<file path="src/rtl/calc_pkg.sv">
// Shared types and helpers for the calculator sequencer: FSM state encoding,
// datapath widths and the sign-extension / truncation-detect helpers.
package calc_pkg;

    localparam int DATA_W   = 16;
    localparam int EXT_W    = 32;
    localparam int OP_SEL_W = 3;

    typedef enum logic [1:0] {
        ST_IDLE = 2'd0,
        ST_EXEC = 2'd1,
        ST_WB   = 2'd2
    } state_e;

    function automatic logic [EXT_W-1:0] sext(input logic [DATA_W-1:0] v);
        return {{(EXT_W-DATA_W){v[DATA_W-1]}}, v};
    endfunction

    // True when the 32-bit result does not survive truncation to 16 signed bits.
    function automatic logic is_trunc(input logic [EXT_W-1:0] r);
        return r[EXT_W-1:DATA_W] != {(EXT_W-DATA_W){r[DATA_W-1]}};
    endfunction

endpackage

</file>
<file path="src/rtl/calc_ctrl_btn_debounce.sv">
// Push-button conditioner: two-flop synchronizer, stability counter and a
// one-cycle rising-edge pulse on the debounced level.
module btn_debounce
    import calc_pkg::*;
#(
    parameter int DEBOUNCE_CYCLES = 250000
) (
    input  logic clk,
    input  logic resetn,
    input  logic btn_i,
    output logic level_o,
    output logic rise_o
);

    localparam int CNT_W = (DEBOUNCE_CYCLES < 1) ? 1 : $clog2(DEBOUNCE_CYCLES + 1);
    localparam logic [CNT_W-1:0] RELOAD = CNT_W'(DEBOUNCE_CYCLES - 1);

    logic             sync1_q, sync2_q;
    logic             level_q, level_d;
    logic             rise_q, rise_d;
    logic [CNT_W-1:0] cnt_q, cnt_d;
    logic             flip;

    // The level flips only on the DEBOUNCE_CYCLES-th consecutive differing sample.
    assign flip = (sync2_q != level_q) && (cnt_q == '0);

    always_comb begin
        level_d = level_q;
        cnt_d   = cnt_q;
        rise_d  = 1'b0;
        if (sync2_q == level_q) begin
            cnt_d = RELOAD;
        end else if (flip) begin
            level_d = sync2_q;
            cnt_d   = RELOAD;
            rise_d  = sync2_q;
        end else begin
            cnt_d = cnt_q - 1'b1;
        end
    end

    always_ff @(posedge clk or negedge resetn) begin
        if (!resetn) begin
            sync1_q <= 1'b0;
            sync2_q <= 1'b0;
            level_q <= 1'b0;
            rise_q  <= 1'b0;
            cnt_q   <= RELOAD;
        end else begin
            sync1_q <= btn_i;
            sync2_q <= sync1_q;
            level_q <= level_d;
            rise_q  <= rise_d;
            cnt_q   <= cnt_d;
        end
    end

    assign level_o = level_q;
    assign rise_o  = rise_q;

endmodule

</file>
<file path="src/rtl/calc_ctrl.sv">
// Calculator sequencer: conditions the five buttons, latches operand/operation on
// execute and walks the external ALU through IDLE -> EXEC -> WB into the accumulator.
module calc_ctrl
    import calc_pkg::*;
#(
    parameter int DEBOUNCE_CYCLES = 250000,
    parameter int ALU_LAT         = 1
) (
    input  logic                clk,
    input  logic                resetn,
    input  logic [DATA_W-1:0]   sw,
    input  logic                btnc,
    input  logic                btnl,
    input  logic                btnr,
    input  logic                btnu,
    input  logic                btnd,
    output logic [OP_SEL_W-1:0] op_sel,
    output logic [EXT_W-1:0]    op1,
    output logic [EXT_W-1:0]    op2,
    input  logic [EXT_W-1:0]    alu_result,
    input  logic                alu_zero,
    output logic [DATA_W-1:0]   led,
    output logic                busy,
    output logic                done,
    output logic                zero,
    output logic                trunc,
    output logic                ovr
);

    localparam int LAT_W = (ALU_LAT < 2) ? 1 : $clog2(ALU_LAT + 1);
    localparam logic [LAT_W-1:0] LAT_RELOAD = LAT_W'(ALU_LAT - 1);

    // Button order: {btnu, btnd, btnl, btnc, btnr}
    logic [4:0] btn_raw, btn_lvl, btn_rise;
    logic       exec_pulse, clr_pulse;
    logic       unused_btn;

    assign btn_raw = {btnu, btnd, btnl, btnc, btnr};

    for (genvar g = 0; g < 5; g++) begin : g_btn
        btn_debounce #(
            .DEBOUNCE_CYCLES(DEBOUNCE_CYCLES)
        ) u_db (
            .clk    (clk),
            .resetn (resetn),
            .btn_i  (btn_raw[g]),
            .level_o(btn_lvl[g]),
            .rise_o (btn_rise[g])
        );
    end

    assign clr_pulse  = btn_rise[4];
    assign exec_pulse = btn_rise[3];
    assign unused_btn = ^{btn_lvl[4:3], btn_rise[2:0]};

    state_e state_q, state_d;

    logic                busy_c, accept_c, wb_en_c, overrun_c;
    logic [LAT_W-1:0]    cnt_q, cnt_d;
    logic [DATA_W-1:0]   acc_q, acc_d;
    logic [DATA_W-1:0]   sw_q, sw_d;
    logic [OP_SEL_W-1:0] op_sel_q, op_sel_d;
    logic                zero_q, zero_d;
    logic                trunc_q, trunc_d;
    logic                ovr_q, ovr_d;
    logic                done_q;

    always_ff @(posedge clk or negedge resetn) begin
        if (!resetn) begin
            state_q <= ST_IDLE;
        end else begin
            state_q <= state_d;
        end
    end

    // Clear outranks everything, including a same-cycle execute press.
    always_comb begin
        state_d = state_q;
        if (clr_pulse) begin
            state_d = ST_IDLE;
        end else begin
            case (state_q)
                ST_IDLE: if (exec_pulse) state_d = ST_EXEC;
                ST_EXEC: if (cnt_q == '0) state_d = ST_WB;
                ST_WB:   state_d = ST_IDLE;
                default: state_d = ST_IDLE;
            endcase
        end
    end

    always_comb begin
        busy_c    = (state_q != ST_IDLE);
        accept_c  = (state_q == ST_IDLE) && exec_pulse && !clr_pulse;
        wb_en_c   = (state_q == ST_WB) && !clr_pulse;
        overrun_c = busy_c && exec_pulse && !clr_pulse;
    end

    always_comb begin
        cnt_d    = cnt_q;
        sw_d     = sw_q;
        op_sel_d = op_sel_q;
        acc_d    = acc_q;
        zero_d   = zero_q;
        trunc_d  = trunc_q;
        ovr_d    = ovr_q;
        if (accept_c) begin
            sw_d     = sw;
            op_sel_d = {btn_lvl[2], btn_lvl[1], btn_lvl[0]};
            cnt_d    = LAT_RELOAD;
        end else if ((state_q == ST_EXEC) && (cnt_q != '0)) begin
            cnt_d = cnt_q - 1'b1;
        end
        if (clr_pulse) begin
            acc_d   = '0;
            zero_d  = 1'b0;
            trunc_d = 1'b0;
            ovr_d   = 1'b0;
        end else begin
            if (wb_en_c) begin
                acc_d   = alu_result[DATA_W-1:0];
                zero_d  = alu_zero;
                trunc_d = is_trunc(alu_result);
            end
            if (overrun_c) ovr_d = 1'b1;
        end
    end

    always_ff @(posedge clk or negedge resetn) begin
        if (!resetn) begin
            cnt_q    <= '0;
            sw_q     <= '0;
            op_sel_q <= '0;
            acc_q    <= '0;
            zero_q   <= 1'b0;
            trunc_q  <= 1'b0;
            ovr_q    <= 1'b0;
            done_q   <= 1'b0;
        end else begin
            cnt_q    <= cnt_d;
            sw_q     <= sw_d;
            op_sel_q <= op_sel_d;
            acc_q    <= acc_d;
            zero_q   <= zero_d;
            trunc_q  <= trunc_d;
            ovr_q    <= ovr_d;
            done_q   <= wb_en_c;
        end
    end

    assign op_sel = op_sel_q;
    assign op1    = sext(acc_q);
    assign op2    = sext(sw_q);
    assign led    = acc_q;
    assign busy   = busy_c;
    assign done   = done_q;
    assign zero   = zero_q;
    assign trunc  = trunc_q;
    assign ovr    = ovr_q;

endmodule

</file>
<file path="config.mk">
export PLATFORM = asap7
export DESIGN_NAME = calc_ctrl
export DESIGN_NICKNAME = d
export VERILOG_FILES = /design/src/rtl/calc_pkg.sv /design/src/rtl/calc_ctrl_btn_debounce.sv /design/src/rtl/calc_ctrl.sv
export SDC_FILE = /design/constraint.sdc
export NUM_CORES = 1
export LEC_CHECK = 0
export BUFFER_PORTS_ARGS = -buffer_cell BUFx2_ASAP7_75t_R
export CAP_MARGIN = 40
export CORE_UTILIZATION = 60
export CORNER = BC
export CTS_CLUSTER_DIAMETER = 40
export DETAILED_ROUTE_END_ITERATION = 10
export GPL_ROUTABILITY_DRIVEN = 0
export GPL_TIMING_DRIVEN = 0
export HOLD_SLACK_MARGIN = 8.0
export PLACE_DENSITY = 0.81
export SLEW_MARGIN = 20
export SYNTH_ARGS = -nofsm -noshare
export SYNTH_HDL_FRONTEND = slang
export SYNTH_SLANG_ARGS = --single-unit
</file>
<file path="constraint.sdc">
# times in ps, capacitances in fF
create_clock -name clk -period 300 [get_ports clk]
set_clock_uncertainty 15 [all_clocks]
set_input_delay 30 -clock clk [delete_from_list [all_inputs] [get_ports clk]]
set_output_delay 30 -clock clk [all_outputs]
set_load 1 [all_outputs]
</file>
# ---- Yosys cells after proc, flatten, opt, wreduce, memory -nomap -nowiden
# Cells that the tools add are included.
dict set report word_totals {
  register_bits 149
  inputBits 56
  out_inout_bits 88
  word_cells 113
}
dict set report op_classes {
  add_sub_neg 6
  n_eq_ne 15
  mux 28
  bitwise_logic 5
  n_reduce_logical 28
}
# operator n
set ops {}
lappend ops {{2-to-1 mux 18 bit} 10}
lappend ops {{zero test 18 bit} 5}
lappend ops {{subtractor 18 x 1 -> 18 bit, second input constant} 5}
lappend ops {{2-to-1 mux 16 bit} 2}
lappend ops {{inequality test 16 bit} 1}
lappend ops {{2-to-1 mux 1 bit} 12}
lappend ops {{AND reduction 2 bit} 6}
lappend ops {{logical AND 1 bit} 11}
lappend ops {{nonzero test 2 bit} 4}
lappend ops {{2-to-1 mux 2 bit} 3}
lappend ops {{equality test 1 bit} 5}
lappend ops {{inequality test 1 bit} 5}
lappend ops {{inverter 1 bit} 5}
lappend ops {{case mux 2 bit (2 select lines)} 1}
lappend ops {{inequality test 3 x 1 -> 1 bit, second input constant} 1}
lappend ops {{inequality test 3 x 2 -> 1 bit, second input constant} 1}
lappend ops {{equality test 2 x 1 -> 1 bit, second input constant} 1}
lappend ops {{equality test 2 bit, second input constant} 1}
lappend ops {{zero test 2 bit} 1}
lappend ops {{zero test 1 bit} 1}
lappend ops {{subtractor 1 bit, second input constant} 1}

# ---- Logic depth before layout (Yosys ltp)
# Gate-level depths: netlist of the first run.
dict set report logic_depth {
  word_depth 5
  ltp_mapped 5
  mapped_depth_nobuf 4
}

# ---- Cells and area by module
# Synthesis of the first run repeated with hierarchy kept, for this count alone.
dict set report unflattened {
  hier_cells 677
  hier_area_um2 114.526
}
# module instances cells_each area_per_inst_um2 seq_area_each_um2
set by_module_without_submodules {}
lappend by_module_without_submodules {btn_debounce 5 91 16.723 8.340}
lappend by_module_without_submodules {calc_ctrl 1 222 30.910 15.921}

# ---- Least setup slack after synthesis of the first run
# No wires, ideal clock.
dict set report synth_path {
  path_type {register to register}
  from {reg g_btn[2].u_db.cnt_q[0]}
  to {reg g_btn[2].u_db.cnt_q[10]}
  setup_time_ps 14.6
  t_arrival_ps 166.0
  t_required_ps 270.4
  path_slack_ps 104.4
  path_stages_with_launch 5
  n_path_buf 0
  period_less_slack_ps 195.6
  path_cell_list {DFFASRHQNx1 AND5x2 AND5x2 XNOR2x2 AND2x4}
}
dict set report synth_between {
  elab_chain_cells 4
  word_cells_on_any_way 5
  classes_between {add/sub: 1; mux: 2; reduce/logical: 2}
}
# item line
set synth_lines {}
lappend synth_lines {{from (decl)} calc_ctrl_btn_debounce.sv:21} ;# logic [CNT_W-1:0] cnt_q, cnt_d;
lappend synth_lines {{from (signal assigned)} calc_ctrl_btn_debounce.sv:54} ;# cnt_q <= cnt_d;
lappend synth_lines {{parallel branches: the longest is 2 deep, another holds subtractor 18 x 1 -> 18 bit} --}
lappend synth_lines {{2-to-1 mux 18 bit (*)} calc_ctrl_btn_debounce.sv:33} ;# end else if (flip) begin
lappend synth_lines {{2-to-1 mux 18 bit (*)} calc_ctrl_btn_debounce.sv:31} ;# if (sync2_q == level_q) begin
lappend synth_lines {{net g_btn[2].u_db.cnt_d[10]} calc_ctrl_btn_debounce.sv:21}
# Mark *: on every way through the listed nets, which the timed path passes.
# A chain may end at the register's enable or synchronous reset.

# ---- Final worst setup path of the first run
dict set report layout_path {
  from {reg acc_q[15], in the netlist led[15]}
  to {out op1[25]}
}
# item line
set layout_lines {}
lappend layout_lines {{from (decl)} calc_ctrl.sv:60} ;# logic [DATA_W-1:0] acc_q, acc_d;
lappend layout_lines {{from (signal assigned)} calc_ctrl.sv:133} ;# acc_q <= '0;
lappend layout_lines {{from (signal assigned)} calc_ctrl.sv:142} ;# acc_q <= acc_d;
lappend layout_lines {{to (decl)} calc_ctrl.sv:18} ;# output logic [EXT_W-1:0] op1,
# No word-level cell between the ends.

==> results_dict.tcl, run 1 <==
set metrics [dict create \
    status "complete, no violations" \
    die-area_um2 241 \
    max_cap_violations 0 \
    wl_m2_um 794 \
    ir_worst_vdd_v 0.00375 \
    cts_sinks 149 \
    setup_viol 0 \
    place.port_buffers 143 \
    synth_top_area_share 0.515 \
    track_usage 0.121 \
    grt_pass1_wl_mm 3.81 \
    vias 8294 \
    ys_seq_elements 149 \
    detail_route.iter0.violations 150 \
    netlist_area_um2 110 \
    vias_per_cell 6.59 \
    start_kind "flop" \
    m4_length_um 272 \
    fmax_mhz 4320 \
    pre_cts_slack_ps 94.9 \
    gr-total-overflow 0 \
    cts.reportedPaths.clkPinSlew_ps 13 \
    syn-instance-count 686 \
    path_class "flop to primary output" \
    cts_buffers 17 \
    grt_pass1_vias 7735 \
    fin_util 0.822 \
    antenna_left 0 \
    drv_slew 0 \
    yosys-top-cells-area "DFFASRHQNx1, XNOR2x2, AND2x2" \
    clkLatencyLatePin_ps 66 \
    final_area_um2 146 \
    seq_area_um2 56.5 \
    wire_per_inst_um 1.87 \
    rsz0062_at_grt "no" \
    totalWireLength_mm 2.36 \
    cts.path.max_buffers 2 \
    ys_seq_area_frac 0.515 \
    diodes 0 \
    ys_types 32 \
    hpwl_mm 1.39 \
    htreeDepth 4 \
    endpoint_kind "primary output" \
    post_cts_resized 0 \
    dr_wl_m3_mm 1.21 \
    finalCritPeriodShare 0.771 \
    grt_start_max_net_pins 59 \
    start_util 0.617 \
    final_layout_size_suffix_gt1_frac 0.482 \
    holdBufCountCts 149 \
    placed_cell_area_um2 130 \
    p_leak_nw 80.8 \
    yosysWarnings 1 \
    yosys.area.top_type "DFFASRHQNx1" \
    io_pins 144 \
    drt_pass1_iterations 4 \
    pwr_density_cell_nw_per_um2 9310 \
    holdWs_ps 10.3 \
    timing.final.crit_period_ps 231 \
    fin_ws_ps 68.6 \
    arrival_ps 186 \
    fin_nets 1206 \
    crit_required_ps 255 \
    fill_cells 728 \
    slew_headroom 0.527 \
    final-hold-violation-count 0 \
    syn_area_per_cell_um2 0.160 \
    area_delta_synth_final_pct 33.3 \
    die_y_um 15.5 \
    drc 0 \
    hold_path_class "input pin to flop" \
    cp_max_fo 19 \
    tightest_slew_ps 152 \
    cts_setup_buffers 0 \
    core_area_um2 178 \
    rows 49 \
    multi_input_area_um2 46.0 \
    die_width_um 15.5 \
    tritoncts "done" \
    clock-root-buffer "BUFx4" \
]
-- report_power, final --
group,switching (mW),leakage (nW),internal [mW],total (mW)
clock network,0.290,4.58,0.425,0.714
registers,0.0121,16.5,0.508,0.520
logic,0.0652,59.7,0.0621,0.127
total,0.367,80.8,0.994,1.36
-- metrics by stage --
stage               TNS [ps]  total power, mW  std cells
global route               0             1.39       1259
global placement       -1838            0.617       1075
detailed placement         0            0.621       1077
floorplan                  0            0.580        834
CTS                        0             1.36       1256
finish                     0             1.36       1259
-- area by class of cell --
cell class,instances,share of cell area
clock inverters,6,0.00349
inverters,65,0.0194
clock buffers,24,0.0308
plain buffers,59,0.0300
multi-input cells,412,0.314
tie cells,149,0.0446
flip-flops and latches,149,0.386
repair buffers,297,0.152
well taps,98,0.0195
-- worst max-delay path: stages (launching register included) --
cell and delay (ps):
DFFASRHQNx1 41, INVx1 40, BUFx2 25, BUFx2 14
-- cell families after synthesis --
logic type,count (synthesis),synth area share
DFF,149,0.515
AOI/OAI and AO/OA,108,0.110
other,1,0.000399
xor gates and xnor gates,56,0.0820
buffers and inverters,124,0.0659
and+or+nand+nor,248,0.227
-- per-layer routing --
| layer | global-route usage | share of wire | up-vias |
|---|---|---|---|
| M1 | - | - | 3070 |
| M2 | 0.274 | 0.34 | 4508 |
| M3 | 0.251 | 0.51 | 631 |
| M4 | 0.0339 | 0.12 | 85 |
| M5 | 0.0346 | 0.034 | 0 |
| M6 | 0 | 0 | 0 |
| M7 | 0 | 0 | - |
-- flip-flops by register name, indices dropped and copies added (netlist names), 2 cells and up --
register / cells
g_btn.u_db.cnt_q: 90
g_btn.u_db.level_o: 5
g_btn.u_db.rise_o: 2
g_btn.u_db.sync1_q: 5
g_btn.u_db.sync2_q: 5
led: 16
op_sel: 3
state_q: 2
sw_q: 16
-- cell usage after synthesis, drive strengths merged --
cell type  instances
AND4              40
NOR2              13
OR4                7
XNOR2             39
AO21              29
DFFASRHQN        149
OA21              31
NAND3             10
AND3              39
OA31               4
AO22              19
TIEHI              1
AND2              53
OR3               11
OA211              2
AO31               1
OAI21              6
BUF               59
INV               65
OR2               16
AOI21             16
NAND2             38
XOR2              17
AND5              21
-- cells in the final DEF, fill, tap and decap left out, drive strengths merged --
cell	n
AND2	53
AND3	39
AND4	40
AND5	21
AO21	29
AO22	19
AO31	1
AOI21	16
BUF	380
DFFASRHQN	149
INV	71
NAND2	38
NAND3	10
NOR2	13
OA21	31
OA211	2
OA31	4
OAI21	6
OR2	16
OR3	11
OR4	7
TIEHI	149
XNOR2	39
XOR2	17
-- final timing paths --
path                                            start                 endpoint  slack [ps]  depth (start not counted)
max in group asynchronous                      resetn  g_btn[1].u_db.cnt_q[16]         152                          6
worst min register to register  g_btn[0].u_db.sync1_q    g_btn[0].u_db.sync2_q          14                          1
worst max-delay path                          led[15]                  op1[25]          69                          3
min in group asynchronous                      resetn   g_btn[1].u_db.cnt_q[9]          17                          6
worst min-delay path                            sw[6]                  sw_q[6]          10                          6
worst max register to register             state_q[1]                     zero          86                          5
(Power assumes the default switching activity.)
==> inputs of run 2 (changes only) <==
- ABC_AREA: unset -> 1
- CORE_UTILIZATION: 60 -> 58
- PLACE_DENSITY: 0.81 -> 0.79
- clock period: 300 -> 220 ps (I/O delays scaled with it)
==> results_dict.tcl, run 2 <==
set metrics [dict create \
    setup_viol 0 \
    p_total_mw 1.92 \
    vias 8744 \
    vias_per_cell 6.12 \
    final_common_cell "BUFx2" \
    crit_required_ps 252 \
    ys_types 26 \
    drt_pass1_iterations 4 \
    seq_area_um2 56.5 \
    path_common_cell "BUFx2" \
    cts_sinks 149 \
    cp_max_fo 10 \
    finalCritPeriodShare 0.990 \
    drv_slew 0 \
    htreeDepth 4 \
    slew_headroom 0.575 \
    holdWs_ps 13.6 \
    grt_start_max_net_pins 52 \
    timing.final.crit_period_ps 218 \
    hold_path_class "input pin to flop" \
    ys_seq_area_frac 0.497 \
    pwr_density_cell_nw_per_um2 12300 \
    io_pins 144 \
    ys_seq_elements 149 \
    grt_pass1_wl_mm 4.05 \
    yosys_most_used_dff "DFFASRHQNx1" \
    tritoncts "done" \
    track_usage 0.120 \
    antenna_left 0 \
    clkLatencyLatePin_ps 64 \
    syn_area_per_cell_um2 0.143 \
    hpwl_mm 1.45 \
    dp_cells 1190 \
    final_layout_size_suffix_gt1_frac 0.418 \
    multi_input_area_um2 47.2 \
    start_kind "flop" \
    path_class "flop to flop" \
    synth_common_cells "DFFASRHQNx1, INVx1, NAND2x1" \
    worstPathBufferInverterCount 3 \
    die_width_um 16.0 \
    die_y_um 16.0 \
    start_util 0.592 \
    final_cells 1429 \
    yosysWarnings 1 \
    yosysMostFrequentCell "DFFASRHQNx1" \
    endpoint_kind "flop" \
    rows 51 \
    crit_path_cell_trace "AND3x1, BUFx2, BUFx2, AND3x1, BUFx2, AO21x1" \
    fmax_mhz 4590 \
    yosys.area.top_type "DFFASRHQNx1" \
    top_register "g_btn.u_db.cnt_q" \
    tightest_slew_ps 136 \
    synthArstFlopShare 1.00 \
    die-area_um2 256 \
    critPathSlowestCell "DFFASRHQNx1" \
    max_cap_violations 0 \
    clock-root-buffer "BUFx4" \
    core_area_um2 192 \
    p_leak_nw 85.1 \
    drc 0 \
    diodes 0 \
    max_stage_delay_ps 54 \
    ir_worst_vdd_v 0.00666 \
    syn-instance-count 794 \
    yosys-top-cells-area "DFFASRHQNx1, NAND2x1, NOR2x1" \
    cts.reportedPaths.clkPinSlew_ps 13 \
    totalWireLength_mm 2.52 \
    status "complete, no violations" \
    detail_route.iter0.violations 169 \
    cts_buffers 17 \
    final-hold-violation-count 0 \
    arrival_ps 250 \
    grt_pass1_vias 8274 \
    fill_cells 837 \
    cts.path.max_buffers 2 \
    fin_nets 1370 \
    place.port_buffers 143 \
    crit_family "buffers and inverters" \
    largest_register_ffs 90 \
    netlist_area_um2 114 \
    synth_top_area_share 0.497 \
    area_delta_synth_final_pct 36.8 \
    wire_per_inst_um 1.76 \
    gr-total-overflow 0 \
    final_cell_mix "BUFx2, DFFASRHQNx1, TIEHIx1, INVx1, NAND2x1" \
]
==> run 2: layer usage <==
metal  vias to the layer above  wire (µm)  global-route usage
M1                        3324          -                   -
M2                        4693        825               0.261
M3                         627       1360               0.263
M4                          98        239              0.0271
M5                           2         95              0.0331
M6                           0          0                   0
M7                           -          0                   0
==> run 2: what timing repair did <==
item	4_1_cts	5_1_grt
setup endpoints to repair	1	67
pin swaps	1	6
hold buffers	191	0
hold endpoints to repair	155	0
setup buffers	2	14
resized for setup	0	2
==> run 2: area by class of cell <==
class,instances,area share
Clock inverter,9,0.00488
Tie cell,149,0.0419
Buffer,56,0.0263
Sequential cell,149,0.364
Tap cell,102,0.0191
Multi-Input combinational cell,458,0.304
Clock buffer,23,0.0293
Timing Repair Buffer,353,0.174
Inverter,130,0.0375
==> run 2: path summary, 6_finish.rpt <==
path                                           end  cells after the start  slack, ps                   from
hold / removal                            sw_q[15]                      7         14                 sw[15]
setup reg to reg                           sw_q[0]                      6          2             state_q[1]
max in group asynchronous  g_btn[3].u_db.cnt_q[12]                      7         56                 resetn
min in group asynchronous  g_btn[2].u_db.cnt_q[10]                      5         16                 resetn
setup / recovery                           sw_q[0]                      6          2             state_q[1]
hold reg to reg              g_btn[1].u_db.sync2_q                      1         16  g_btn[1].u_db.sync1_q
==> run 2: metrics by stage <==
step	area (µm²)	setup slack (ps)	utilization	TNS (ps)
after detailed placement	134	4.92	0.701	0
after global routing	155	-0.870	0.810	-1.75
after CTS	154	0.276	0.802	0
after floorplan	120	20.5	-	0
after global placement	133	-111	0.696	-6909
final	155	2.12	0.810	0
==> run 2: kinds of logic after synthesis <==
group / share of synthesized area
other: 0.000385
flip-flops: 0.497
AND/OR/NAND/NOR: 0.245
buffers and inverters: 0.0870
XOR/XNOR: 0.0325
AO/OA/AOI/OAI: 0.138
==> run 2: tightest hold or removal path: stages <==
cell and delay (ps):
BUFx2 10, BUFx2 12, BUFx2 12, BUFx2 12, AND3x1 10, BUFx2 12, AO21x1 12
==> run 2: where the power goes <==
group          total (mW)  internal (mW)  switching (mW)  leakage, nW
Combinational       0.194         0.0910           0.103         63.7
Clock                1.02          0.599           0.420         4.87
Sequential          0.703          0.691          0.0118         16.5
